===== src/rtl/jhson_monitor_if.sv =====
// Bus between the Johnson counter stage and its downstream monitor.
// The master side drives the sampled code and the status clear.
// The slave side, the monitor, returns the decode and the lock/revolution/error status.
interface jhson_monitor_if #(
    parameter int REV_W = 8
);
    logic [3:0]       in_a;
    logic             clr;
    logic [2:0]       phase;
    logic [7:0]       phase_oh;
    logic             step;
    logic             rev;
    logic [REV_W-1:0] rev_cnt;
    logic             lock;
    logic             err;
    logic             err_sticky;
    logic [7:0]       err_cnt;

    modport master (
        output in_a, clr,
        input  phase, phase_oh, step, rev, rev_cnt, lock, err, err_sticky, err_cnt
    );

    modport slave (
        input  in_a, clr,
        output phase, phase_oh, step, rev, rev_cnt, lock, err, err_sticky, err_cnt
    );
endinterface


===== src/rtl/jhson_monitor.sv =====
// Johnson-code monitor.
// Decodes the 4-bit, 8-state Johnson code to a phase index and a one-hot vector.
// Checks that the sequence only holds or advances by one step, and locks after
// LOCK_CNT clean advances. While locked it counts revolutions and sequence errors.
module jhson_monitor #(
    parameter int LOCK_CNT = 4,
    parameter int REV_W    = 8
) (
    input logic             clk,
    input logic             n_rst,
    jhson_monitor_if.slave  bus
);
    typedef enum logic [1:0] {SEARCH, ACQ, LOCK} state_t;

    localparam logic [3:0] LOCK_RUN = 4'(LOCK_CNT);

    function automatic logic is_legal(input logic [3:0] c);
        case (c)
            4'b0000, 4'b1000, 4'b1100, 4'b1110,
            4'b1111, 4'b0111, 4'b0011, 4'b0001: is_legal = 1'b1;
            default:                            is_legal = 1'b0;
        endcase
    endfunction

    function automatic logic [2:0] to_phase(input logic [3:0] c);
        case (c)
            4'b1000: to_phase = 3'd1;
            4'b1100: to_phase = 3'd2;
            4'b1110: to_phase = 3'd3;
            4'b1111: to_phase = 3'd4;
            4'b0111: to_phase = 3'd5;
            4'b0011: to_phase = 3'd6;
            4'b0001: to_phase = 3'd7;
            default: to_phase = 3'd0;
        endcase
    endfunction

    function automatic logic [7:0] sat_inc8(input logic [7:0] v);
        sat_inc8 = (v == 8'hFF) ? v : v + 8'd1;
    endfunction

    state_t           state_q, state_d;
    logic [3:0]       run_q, run_d;
    logic [3:0]       code_q;
    logic             vld_q;
    logic             step_d, rev_d, err_d;

    logic [2:0]       phase_q;
    logic [7:0]       phase_oh_q;
    logic             step_q, rev_q, err_q, err_sticky_q;
    logic [REV_W-1:0] rev_cnt_q;
    logic [7:0]       err_cnt_q;

    logic             legal_new;
    logic [2:0]       ph_new, ph_old;
    logic             is_hold, is_adv;

    // Classify the incoming sample against the previously registered one.
    // The 3-bit phase compare wraps, so phase 7 -> 0 counts as an advance.
    assign legal_new = is_legal(bus.in_a);
    assign ph_new    = to_phase(bus.in_a);
    assign ph_old    = to_phase(code_q);
    assign is_hold   = legal_new && (bus.in_a == code_q);
    assign is_adv    = legal_new && vld_q && (ph_new == ph_old + 3'd1);

    // State and run-counter register.
    always_ff @(posedge clk or negedge n_rst) begin
        if (!n_rst) begin
            state_q <= SEARCH;
            run_q   <= 4'd0;
        end else begin
            state_q <= state_d;
            run_q   <= run_d;
        end
    end

    // Next-state logic and event strobes. Only errors seen while locked are reported.
    always_comb begin
        state_d = state_q;
        run_d   = run_q;
        step_d  = 1'b0;
        rev_d   = 1'b0;
        err_d   = 1'b0;
        case (state_q)
            SEARCH: begin
                if (legal_new) begin
                    state_d = ACQ;
                    run_d   = 4'd0;
                end
            end
            ACQ: begin
                if (is_adv) begin
                    step_d = 1'b1;
                    run_d  = run_q + 4'd1;
                    if (run_q + 4'd1 == LOCK_RUN) state_d = LOCK;
                end else if (!is_hold) begin
                    state_d = SEARCH;
                    run_d   = 4'd0;
                end
            end
            LOCK: begin
                if (is_adv) begin
                    step_d = 1'b1;
                    rev_d  = (ph_new == 3'd0);
                end else if (!is_hold) begin
                    state_d = SEARCH;
                    run_d   = 4'd0;
                    err_d   = 1'b1;
                end
            end
            default: begin
                state_d = SEARCH;
                run_d   = 4'd0;
            end
        endcase
    end

    // Sample register: the raw code and its legality, used by the next classification.
    always_ff @(posedge clk or negedge n_rst) begin
        if (!n_rst) begin
            code_q <= 4'b0000;
            vld_q  <= 1'b0;
        end else begin
            code_q <= bus.in_a;
            vld_q  <= legal_new;
        end
    end

    // Registered decode and event pulses. The phase index holds across an illegal sample.
    always_ff @(posedge clk or negedge n_rst) begin
        if (!n_rst) begin
            phase_q    <= 3'd0;
            phase_oh_q <= 8'd0;
            step_q     <= 1'b0;
            rev_q      <= 1'b0;
            err_q      <= 1'b0;
        end else begin
            if (legal_new) phase_q <= ph_new;
            phase_oh_q <= legal_new ? (8'd1 << ph_new) : 8'd0;
            step_q     <= step_d;
            rev_q      <= rev_d;
            err_q      <= err_d;
        end
    end

    // Status counters. A same-cycle clear is applied first, so the event still counts.
    always_ff @(posedge clk or negedge n_rst) begin
        if (!n_rst) begin
            rev_cnt_q    <= '0;
            err_cnt_q    <= 8'd0;
            err_sticky_q <= 1'b0;
        end else begin
            if (rev_d)        rev_cnt_q <= (bus.clr ? '0 : rev_cnt_q) + REV_W'(1);
            else if (bus.clr) rev_cnt_q <= '0;

            if (err_d) begin
                err_cnt_q    <= bus.clr ? 8'd1 : sat_inc8(err_cnt_q);
                err_sticky_q <= 1'b1;
            end else if (bus.clr) begin
                err_cnt_q    <= 8'd0;
                err_sticky_q <= 1'b0;
            end
        end
    end

    assign bus.phase      = phase_q;
    assign bus.phase_oh   = phase_oh_q;
    assign bus.step       = step_q;
    assign bus.rev        = rev_q;
    assign bus.rev_cnt    = rev_cnt_q;
    assign bus.lock       = (state_q == LOCK);
    assign bus.err        = err_q;
    assign bus.err_sticky = err_sticky_q;
    assign bus.err_cnt    = err_cnt_q;
endmodule


===== src/flat_wrapper.sv =====
// flat-port wrapper written by rule: the top's interface ports become plain ports
module jhson_monitor_flat 
#(
    parameter int LOCK_CNT = 4,
    parameter int REV_W    = 8
)
  (clk, n_rst, bus_in_a, bus_clr, bus_phase, bus_phase_oh, bus_step, bus_rev, bus_rev_cnt, bus_lock, bus_err, bus_err_sticky, bus_err_cnt);
  jhson_monitor_if #(.REV_W(REV_W)) bus_i ();
  input logic clk;
  input logic n_rst;
  input wire logic [$bits(bus_i.in_a)-1:0] bus_in_a;
  input wire logic [$bits(bus_i.clr)-1:0] bus_clr;
  output wire logic [$bits(bus_i.phase)-1:0] bus_phase;
  output wire logic [$bits(bus_i.phase_oh)-1:0] bus_phase_oh;
  output wire logic [$bits(bus_i.step)-1:0] bus_step;
  output wire logic [$bits(bus_i.rev)-1:0] bus_rev;
  output wire logic [$bits(bus_i.rev_cnt)-1:0] bus_rev_cnt;
  output wire logic [$bits(bus_i.lock)-1:0] bus_lock;
  output wire logic [$bits(bus_i.err)-1:0] bus_err;
  output wire logic [$bits(bus_i.err_sticky)-1:0] bus_err_sticky;
  output wire logic [$bits(bus_i.err_cnt)-1:0] bus_err_cnt;
  assign bus_i.in_a = bus_in_a;
  assign bus_i.clr = bus_clr;
  assign bus_phase = bus_i.phase;
  assign bus_phase_oh = bus_i.phase_oh;
  assign bus_step = bus_i.step;
  assign bus_rev = bus_i.rev;
  assign bus_rev_cnt = bus_i.rev_cnt;
  assign bus_lock = bus_i.lock;
  assign bus_err = bus_i.err;
  assign bus_err_sticky = bus_i.err_sticky;
  assign bus_err_cnt = bus_i.err_cnt;
  jhson_monitor #(.LOCK_CNT(LOCK_CNT), .REV_W(REV_W)) u_core (.clk(clk), .n_rst(n_rst), .bus(bus_i));
endmodule

===== config.mk =====
export PLATFORM = ihp-sg13g2
export DESIGN_NAME = jhson_monitor_flat
export DESIGN_NICKNAME = d
export VERILOG_FILES = /design/src/rtl/jhson_monitor_if.sv /design/src/rtl/jhson_monitor.sv /design/src/flat_wrapper.sv
export SDC_FILE = /design/constraint.sdc
export NUM_CORES = 1
export LEC_CHECK = 0
export BUFFER_PORTS_ARGS = -buffer_cell sg13g2_buf_2
export CORE_ASPECT_RATIO = 0.5
export CORE_MARGIN = 20
export CORE_UTILIZATION = 45
export CTS_CLUSTER_SIZE = 6
export DETAILED_ROUTE_END_ITERATION = 7
export PLACE_DENSITY = 0.67
export SYNTH_ARGS = -nofsm -noshare
export SYNTH_HDL_FRONTEND = slang
export SYNTH_SLANG_ARGS = --single-unit

===== constraint.sdc =====
create_clock -name clk -period 4.5 [get_ports clk]
set_input_delay 0.225 -clock clk [delete_from_list [all_inputs] [get_ports clk]]
set_output_delay 0.225 -clock clk [all_outputs]
set_load 0.03 [all_outputs]

==> results of run 1 <==
## cells in the final DEF, fill, tap and decap left out
master,Yosys,final
inv_4,1,1
nand3_1,12,12
a21o_1,5,5
a21oi_1,13,13
nor3_2,1,1
nor3_1,9,9
nand2_2,2,2
and4_1,2,2
mux2_1,9,9
or2_1,4,4
nand2_1,14,14
inv_1,14,20
and3_1,4,4
nor2_1,28,28
or3_1,3,3
o21ai_1,6,6
buf_1,3,17
buf_4,4,9
a22oi_1,3,3
a221oi_1,5,5
nor4_1,1,1
nand2b_1,6,6
xor2_1,7,7
nand4_1,6,6
and2_1,5,5
dfrbpq_1,42,42
buf_2,3,38
or4_1,1,1
xnor2_1,4,4
nor2b_1,13,13
mux4_1,2,2
## worst min-delay path by stage
stage                                       end                  start  slack [ps]
after CTS                      u_core.code_q[2]            bus_in_a[2]         110
after global placement    u_core.bus.err_sticky  u_core.bus.err_sticky         290
after floorplan                u_core.code_q[0]            bus_in_a[0]         260
after global routing           u_core.code_q[2]            bus_in_a[2]         100
after detailed placement  u_core.bus.err_sticky  u_core.bus.err_sticky         290
final                          u_core.code_q[2]            bus_in_a[2]         120
## Yosys cell counts
cell type,number,area share
and4_1,2,0.0073
mux4_1,2,0.019
dfrbpq_1,42,0.52
nand4_1,6,0.016
a21o_1,5,0.016
or3_1,3,0.0096
mux2_1,9,0.041
xnor2_1,4,0.015
xor2_1,7,0.025
nand2b_1,6,0.014
a22oi_1,3,0.0082
buf_2,3,0.0068
inv_4,1,0.0027
and2_1,5,0.011
nor3_1,9,0.020
inv_1,14,0.019
nor4_1,1,0.0027
buf_4,4,0.015
nor2b_1,13,0.030
a221oi_1,5,0.018
buf_1,3,0.0055
o21ai_1,6,0.014
a21oi_1,13,0.030
and3_1,4,0.013
nand2_1,14,0.025
or4_1,1,0.0036
nand2_2,2,0.0055
nor2_1,28,0.051
nand3_1,12,0.027
nor3_2,1,0.0041
or2_1,4,0.0091
## logic make-up (layout without fill, tap and decap cells)
logic type | Yosys count | in the layout | synth area share
buffers and inverters | 25 | 85 | 0.0487
flip-flops | 42 | 42 | 0.516
multiplexers | 11 | 11 | 0.0601
AND/OR/NAND/NOR | 111 | 111 | 0.250
AO/OA/AOI/OAI | 32 | 32 | 0.0855
XOR/XNOR | 11 | 11 | 0.0400
## per-stage QoR
stage                util  std cells  power (mW)  hold WS (ps)  worst slack, ps
detailed placement  0.541        277       0.598           291             2460
floorplan               -        232       0.576           257             3030
CTS                 0.561        292       0.763           109             2690
finish              0.561        292       0.757           121             2680
global placement    0.541        277       0.596           286             2570
global route        0.561        292       0.787          99.9             2540
## flip-flops by register name (all words and copies together), names as in the netlist
register,cells
u_core.vld_q,1
u_core.bus.step,1
u_core.bus.err_sticky,1
u_core.bus.err_cnt,8
u_core.state_q,2
u_core.code_q,4
u_core.bus.rev_cnt,8
u_core.bus.phase_oh,8
u_core.bus.phase,3
u_core.bus.err,1
u_core.bus.rev,1
u_core.run_q,4
## metal layers
layer / vias up / global-route usage
Metal1: 951 / -
Metal2: 776 / 0.134
Metal3: 9 / 0.0910
Metal4: 0 / 0
Metal5: - / 0
## power groups by stage
| stage | clock network, mW | logic (mW) | registers [mW] |
|---|---|---|---|
| after detailed placement | 0 | 0.0653 | 0.533 |
| final | 0.165 | 0.0653 | 0.526 |
| after CTS | 0.171 | 0.0658 | 0.526 |
| after global routing | 0.187 | 0.0731 | 0.527 |
| after global placement | 0 | 0.0638 | 0.532 |
| after floorplan | 0 | 0.0387 | 0.537 |
## area by class of cell
class | instances | share of cell area
flip-flops and latches | 42 | 0.456
multi-input cells | 165 | 0.385
repair buffers | 55 | 0.104
clock buffers | 9 | 0.0290
inverters | 15 | 0.0193
clock inverters | 6 | 0.00724
==> impl_metrics.py, run 1 <==
metrics = {
    "route": {
        "drtAntennaViolNets": 0,
        "drc": 0,
        "top_layer": "Metal4",
        "vias": 1736,
        "wl_metal2_um": 3770,
        "first_iter_violations": 64,
        "wirelength_um": 6990,
        "avgViaCountPerCell": 5.95,
        "wl_per_cell_um": 23.9,
        "first_pass_iters": 4,
        "wl_metal3_um": 3190,
        "route.metal4.wl_um": 31,
    },
    "power": {
        "power.share.clock": 0.219,
        "seqPwrFrac": 0.695,
        "vdd_ir_drop_max_mv": 1.96,
        "p_sw_frac": 0.180,
        "p_int_mw": 0.620,
        "p_comb_frac": 0.086,
        "p_per_area_mw_per_mm2": 168,
        "leakagePower_nw": 237,
        "power_switching_mw": 0.137,
    },
    "floorplan": {
        "tap-cell-count": 0,
        "die_y_um": 107,
        "initial_core_util": 0.496,
        "dieArea_sq_mm": 0.0185,
        "rows": 16,
        "die_w_um": 173,
        "io_pins": 39,
        "design.core.area_sq_mm": 0.00804,
    },
    "yosys": {
        "ys_ff_latch": 42,
        "syn_nets": 239,
        "syn_area_per_cell_sq_um": 17.2,
        "syn_inst": 232,
        "ys_seq_area_frac": 0.516,
        "synth_warnings": 1,
        "syn_area_sq_mm": 0.00399,
        "ys_types": 31,
    },
    "hold_path": {
        "hp-class": "input port to flop",
        "worstHoldPathCells": 1,
    },
    "placement": {
        "postPlaceCellArea_sq_mm": 0.00435,
        "gp_congestion": 0.507,
        "io_buffers": 38,
        "dpl.hpwl_um": 5270,
    },
    "critical_path": {
        "slowest_delay_ps": 280,
        "crit_chain": "buf_2 -> buf_1 -> or2_1 -> nand2_2 -> mux4_1 -> nand4_1 -> a22oi_1 -> buf_1 -> nand4_1 -> mux2_1",
        "worstSetupPathType": "input port to flop",
        "reg2reg_from": "u_core.code_q[3]",
        "crit_path_end": "u_core.bus.err_cnt[4]",
        "cp_slowest_cell": "nand4_1",
        "cp-start-kind": "input port",
        "crit_required_ps": 4610,
        "startpoint": "bus_in_a[1]",
        "cp-end-kind": "flop",
        "r2r_end": "u_core.bus.err_cnt[4]",
        "critPathTopFamily": "simple AND/OR/NAND/NOR gates",
        "reg2reg_depth": 8,
        "cp.depth": 10,
        "crit_buf_inv": 3,
        "cp_data_arrival_time_ps": 1940,
        "reg2reg_slack_ps": 2710,
        "crit_fanout": 8,
    },
    "cells_and_area": {
        "seq_area_sq_mm": 0.00206,
        "multi_input_area_sq_mm": 0.00174,
        "antenna_cells": 0,
        "nFillCells": 462,
        "final_area_sq_mm": 0.00451,
        "nets": 295,
        "area_delta_synth_final_pct": 13.1,
        "drive_above_1_share": 0.175,
    },
    "global_route": {
        "grt_max_degree": 9,
        "antenna_found_initial": 0,
        "grt_use_total": 0.0547,
        "grt_pass1_wl_um": 11400,
        "overflow": 0,
        "grt_pass1_vias": 1827,
    },
    "run_status": {
        "status": "finished clean",
    },
    "clock_tree": {
        "clock_latency_ps": 230,
        "cts-root-buf": "buf_4",
        "cts_setup_buffers": 0,
        "hold_buffers": 0,
        "cts_buffers": 9,
        "h-tree-depth": 3,
        "ctsLongestPathBuffers": 2,
        "path_clk_slew_ps": 50,
        "cts_tree": "done",
        "cts_resized": 0,
        "cts_num_sinks": 42,
    },
    "timing": {
        "finalSetupViolCount": 0,
        "drv_slew": 0,
        "tns_ps": 0,
        "fin_crit_ps": 1820,
        "hold_violations": 0,
        "period_share": 0.405,
        "max_freq_ghz": 0.549,
        "drv_fanout": 0,
        "slew_headroom": 0.854,
        "finClkSkew_ps": 3.94,
        "worst_slew_pin_slew_ps": 365,
        "rsz0062_at_grt": "no",
    },
    "run": {
        "drv_cap": 0,
    },
}
(Power assumes the default switching activity.)
==> inputs of run 2 (changes only) <==
PLACE_DENSITY = 0.7   (was 0.67)
clock period = 1.6 ns   (was 4.5 ns; I/O delays follow)
==> run 2 against run 1 <==
  * Critical path depth is 2 lower
  * First-iteration DRC count is 30% higher
  * Worst setup slack worse by 2600 ps
  * Global-route usage increased by 0.15 points
  * Register-to-register slack got worse by 2600 ps
  * Core utilization up 1.9 points
  * Clock power rose to 2.8 times the previous value
==> impl_metrics.py, run 2 (synthesized netlist as in run 1, its figures left out) <==
metrics = {
    "power": {
        "p_per_area_mw_per_mm2": 459,
        "p_comb_frac": 0.092,
        "seqPwrFrac": 0.692,
        "vdd_ir_drop_max_mv": 4.31,
        "p_sw_frac": 0.180,
        "power_switching_mw": 0.385,
        "power.share.clock": 0.216,
        "leakagePower_nw": 228,
        "p_int_mw": 1.75,
    },
    "clock_tree": {
        "path_clk_slew_ps": 50,
        "cts-root-buf": "buf_4",
        "ctsLongestPathBuffers": 2,
        "cts_tree": "done",
        "clock_latency_ps": 230,
        "h-tree-depth": 3,
        "cts_num_sinks": 42,
        "cts_buffers": 9,
    },
    "cells_and_area": {
        "fin_util": 0.580,
        "nets": 312,
        "nFillCells": 457,
        "area_delta_synth_final_pct": 17.0,
        "antenna_cells": 0,
        "seq_area_sq_mm": 0.00206,
        "drive_above_1_share": 0.178,
        "mostFrequentLayoutCells": "dfrbpq_1 (41), buf_2 (40), buf_1 (29)",
        "multi_input_area_sq_mm": 0.00174,
        "final_common_cell": "dfrbpq_1",
    },
    "timing": {
        "drv_fanout": 0,
        "period_share": 0.944,
        "holdWs_ps": 40.2,
        "hold_violations": 0,
        "finClkSkew_ps": 6.37,
        "fin_crit_ps": 1510,
        "drv_slew": 0,
        "finalWorstSetupSlack_ps": 90.1,
        "max_freq_ghz": 0.662,
        "finalSetupViolCount": 0,
        "slew_headroom": 0.901,
        "worst_slew_pin_slew_ps": 247,
    },
    "global_route": {
        "grt_pass1_vias": 1864,
        "grt_pass1_wl_um": 11900,
        "overflow": 0,
        "antenna_found_initial": 0,
        "grt_max_degree": 9,
        "grt_use_total": 0.0562,
    },
    "route": {
        "drtAntennaViolNets": 0,
        "first_pass_iters": 4,
        "wirelength_um": 7370,
        "vias": 1801,
        "first_iter_violations": 83,
        "wl_per_cell_um": 23.9,
        "avgViaCountPerCell": 5.83,
        "drc": 0,
    },
    "run": {
        "drv_cap": 0,
    },
    "critical_path": {
        "cp-start-kind": "flop",
        "crit_chain": "nor2b_1 -> a22oi_1 -> mux4_1 -> nor3_2 -> nand3_1 -> buf_4 -> or4_1 -> a21oi_1",
        "r2r_end": "u_core.bus.rev_cnt[1]",
        "slowest_delay_ps": 240,
        "reg2reg_from": "u_core.code_q[0]",
        "reg2reg_slack_ps": 90,
        "crit_required_ps": 1700,
        "worstSetupPathType": "flop to flop",
        "cp-end-kind": "flop",
        "cp_data_arrival_time_ps": 1610,
        "reg2reg_depth": 8,
        "crit_fanout": 8,
        "cp_slowest_cell": "dfrbpq_1",
    },
    "floorplan": {
        "dieArea_sq_mm": 0.0185,
        "die_w_um": 173,
        "io_pins": 39,
        "rows": 16,
        "tap-cell-count": 0,
        "design.core.area_sq_mm": 0.00804,
        "initial_core_util": 0.496,
        "die_y_um": 107,
    },
    "run_status": {
        "status": "finished clean",
    },
    "hold_path": {
        "hold_end": "u_core.bus.phase_oh[5]",
        "hp-start": "bus_in_a[3]",
        "hp-class": "input port to flop",
        "worstHoldPathCells": 2,
    },
    "placement": {
        "io_buffers": 38,
        "pre_cts_ws_ps": 59.1,
        "gp_congestion": 0.509,
        "dpl.hpwl_um": 5580,
    },
}
## run 2: cell types whose count changed in the layout (fill, tap and decap cells not counted)
| cell | previous run | this run |
|---|---|---|
| buf_4 | 9 | 10 |
| dfrbpq_1 | 42 | 41 |
| buf_2 | 38 | 40 |
| dlygate4sd3_1 | 0 | 2 |
| dfrbpq_2 | 0 | 1 |
| buf_1 | 17 | 29 |
## run 2: worst max-delay path by stage
stage / start / endpoint / cells after the start
2_1_floorplan: u_core.code_q[3] / u_core.bus.err_cnt[4] / 8
3_3_place_gp: u_core.code_q[3] / u_core.bus.err_cnt[2] / 9
3_5_place_dp: bus_in_a[1] / u_core.bus.rev_cnt[3] / 9
4_1_cts: u_core.code_q[3] / u_core.bus.err_cnt[2] / 9
5_1_grt: u_core.code_q[3] / u_core.bus.err_cnt[2] / 9
6_report: u_core.code_q[0] / u_core.bus.rev_cnt[1] / 8
## run 2: critical path: cells and delay by family (launching register included)
kind,cells,cell delay (ps)
buffers and inverters,1,150
AND/OR/NAND/NOR,4,680
AO/OA/AOI/OAI,2,190
multiplexers,1,130
flip-flops,1,240
## run 2: power groups by stage
| stage | logic, mW | clock network [mW] | registers [mW] |
|---|---|---|---|
| 6_report | 0.197 | 0.461 | 1.48 |
| 5_1_grt | 0.217 | 0.519 | 1.48 |
| 4_1_cts | 0.195 | 0.478 | 1.48 |
| 3_5_place_dp | 0.191 | 0 | 1.50 |
| 3_3_place_gp | 0.185 | 0 | 1.50 |
| 2_1_floorplan | 0.109 | 0 | 1.51 |
## run 2: layout make-up
cell class / count / area share
sequential: 42 / 0.441
timing repair buffer: 72 / 0.133
clock inverter: 6 / 0.00700
clock buffer: 9 / 0.0280
multi-input combinational: 165 / 0.372
inverter: 15 / 0.0187
## run 2: timing repair
action                                  in CTS  in global routing
gates resized for setup                      0                  3
setup buffers                                0                  4
hold buffers                                 2                  0
endpoints found under the hold margin        3                  0
endpoints found under the setup margin       0                 11
## run 2: layer usage
layer   track usage  up-vias  wire length, um
Metal5            0        -                0
Metal1            -      981                -
Metal3       0.0847       31             3100
Metal2        0.150      789             4150
Metal4            0        0              127
## run 2: stage by stage
step	instance area (sq um)	instances	setup TNS (ps)	power, mW
2_1_floorplan	3990	232	0	1.62
3_3_place_gp	4430	288	0	1.68
3_5_place_dp	4430	288	0	1.69
4_1_cts	4630	305	0	2.15
5_1_grt	4670	309	-9.93	2.22
6_report	4670	309	0	2.14
==> inputs of run 3 (changes only) <==
SLEW_MARGIN = 20   (was unset)
clock period = 1.35 ns   (was 1.6 ns; I/O delays follow)
==> run 3 against run 2 <==
  * The flow now finishes with violations (setup timing)
  * Sequential power increased by 18%
  * Wire length increased by 10%
  * Clock skew rose by 0.98 ps
  * Combinational power rose by 35%
  * Non-clock buffer count increased by 34
  * Sequential share of layout area shrank 3.1 points
  * Clock power increased by 19%
  * Critical path type unchanged
==> impl_metrics.py, run 3 (synthesized netlist as in run 1, its figures left out) <==
metrics = {
    "run_status": {
        "status": "finished with violations",
        "violations": "setup timing",
    },
    "cells_and_area": {
        "area_delta_synth_final_pct": 26.0,
        "final_area_sq_mm": 0.00502,
        "drive_above_1_share": 0.239,
        "mostFrequentLayoutCells": "buf_2 (51), buf_1 (48), dfrbpq_1 (39)",
        "nets": 346,
        "antenna_cells": 0,
        "final_common_cell": "buf_2",
    },
    "global_route": {
        "grt_max_degree": 9,
        "grt_pass1_vias": 2078,
        "grt_pass1_wl_um": 13100,
        "grt_use_total": 0.0622,
        "antenna_found_initial": 0,
        "overflow": 0,
    },
    "route": {
        "vias": 2014,
        "drtAntennaViolNets": 0,
        "drc": 0,
        "first_pass_iters": 4,
        "wl_per_cell_um": 23.7,
        "avgViaCountPerCell": 5.87,
        "first_iter_violations": 143,
        "wirelength_um": 8130,
    },
    "floorplan": {
        "initial_core_util": 0.496,
        "tap-cell-count": 0,
        "die_w_um": 173,
        "io_pins": 39,
        "design.core.area_sq_mm": 0.00804,
        "dieArea_sq_mm": 0.0185,
        "die_y_um": 107,
        "rows": 16,
    },
    "clock_tree": {
        "clock_latency_ps": 230,
        "ctsLongestPathBuffers": 2,
        "path_clk_slew_ps": 50,
        "cts_tree": "done",
        "cts_num_sinks": 42,
        "cts-root-buf": "buf_4",
        "h-tree-depth": 3,
        "cts_buffers": 9,
    },
    "timing": {
        "slew_headroom": 0.901,
        "holdWs_ps": 36.5,
        "fin_crit_ps": 1440,
        "hold_violations": 0,
        "finClkSkew_ps": 7.35,
        "drv_slew": 0,
        "drv_fanout": 0,
        "worst_slew_pin_slew_ps": 248,
        "finalWorstSetupSlack_ps": -94.2,
        "period_share": 1.07,
        "rsz0062_at_grt": "yes",
        "max_freq_ghz": 0.692,
        "finalSetupViolCount": 19,
    },
    "critical_path": {
        "worstSetupPathType": "flop to flop",
        "crit_buf_inv": 3,
        "slowest_delay_ps": 200,
        "cp-end-kind": "flop",
        "cp_slowest_cell": "dfrbpq_2",
        "reg2reg_depth": 10,
        "r2r_end": "u_core.bus.rev_cnt[2]",
        "cp_data_arrival_time_ps": 1560,
        "reg2reg_slack_ps": -90,
        "crit_required_ps": 1460,
        "cp.depth": 10,
        "reg2reg_from": "u_core.code_q[3]",
        "critPathTopFamily": "multiplexers",
        "crit_fanout": 3,
        "cp-start-kind": "flop",
        "crit_chain": "mux2_1 -> nand2_2 -> mux4_1 -> nand4_1 -> buf_1 -> buf_2 -> nand3_1 -> buf_1 -> nor3_1 -> mux2_1",
    },
    "hold_path": {
        "hp-class": "input port to flop",
        "worstHoldPathCells": 2,
        "hold_end": "u_core.code_q[1]",
        "hp-start": "bus_in_a[1]",
    },
    "power": {
        "leakagePower_nw": 214,
        "vdd_ir_drop_max_mv": 12.0,
        "p_per_area_mw_per_mm2": 511,
    },
    "placement": {
        "gp_congestion": 0.515,
        "pre_cts_ws_ps": -134,
        "dpl.hpwl_um": 6060,
        "io_buffers": 38,
        "postPlaceCellArea_sq_mm": 0.00466,
    },
    "run": {
        "drv_cap": 0,
    },
}
==> run 3: changes by cell type in the layout (fill, tap and decap cells not counted), sizes merged <==
cell	before	now
buf	79	114
dlygate4sd3	2	1
==> run 3: worst max path at each step <==
stage	startpoint	to	slack, ps
finish	u_core.code_q[3]	u_core.bus.rev_cnt[2]	-90
global placement	bus_in_a[0]	u_core.bus.rev_cnt[3]	-30
detailed placement	bus_in_a[1]	u_core.bus.rev_cnt[1]	-130
floorplan	u_core.code_q[3]	u_core.bus.err_cnt[4]	-50
CTS	u_core.code_q[3]	u_core.bus.err_cnt[6]	-80
global route	u_core.code_q[3]	u_core.bus.rev_cnt[6]	-180
==> run 3: worst register-to-register path, stage by stage (launching register included) <==
cell and delay (ps):
dfrbpq_2 200, mux2_1 170, nand2_2 60, mux4_1 140, nand4_1 60, buf_1 80
buf_2 80, nand3_1 120, buf_1 120, nor3_1 120, mux2_1 190
==> run 3: what timing repair did <==
| action | in CTS | in global routing |
|---|---|---|
| resized for setup | 2 | 17 |
| pin swaps | 6 | 13 |
| hold endpoints to repair | 1 | 0 |
| setup endpoints to repair | 19 | 25 |
| setup buffers | 9 | 6 |
| hold buffers | 1 | 0 |
==> run 3: stage by stage <==
stage	TNS [ps]	cells	power (mW)	util
2_1_floorplan	-87.3	232	1.92	-
3_3_place_gp	-122	313	2.01	0.579
3_5_place_dp	-855	313	2.02	0.579
4_1_cts	-583	337	2.56	0.610
5_1_grt	-2990	343	2.66	0.625
6_report	-1030	343	2.57	0.625
==> run 3: area by class of cell <==
type | instances | area [sq um]
inverter | 15 | 87.1
fill | 424 | 3020
multi-input combinational | 165 | 1780
clock buffer | 9 | 131
sequential | 42 | 2060
clock inverter | 6 | 32.7
timing repair buffer | 106 | 933
==> run 3: report_power, final <==
part	internal, mW	switching (mW)
clock network	0.258	0.291
registers	1.73	0.0241
logic	0.112	0.153
==> run 3: routing by layer <==
layer   vias to the layer above  routed length (um)  track usage  share of wire
Metal1                     1052                   -            -              -
Metal2                      915                4470        0.167           0.55
Metal3                       45                3380       0.0917           0.42
Metal4                        2                 258      0.00207          0.032
Metal5                        -                  21            0         0.0026
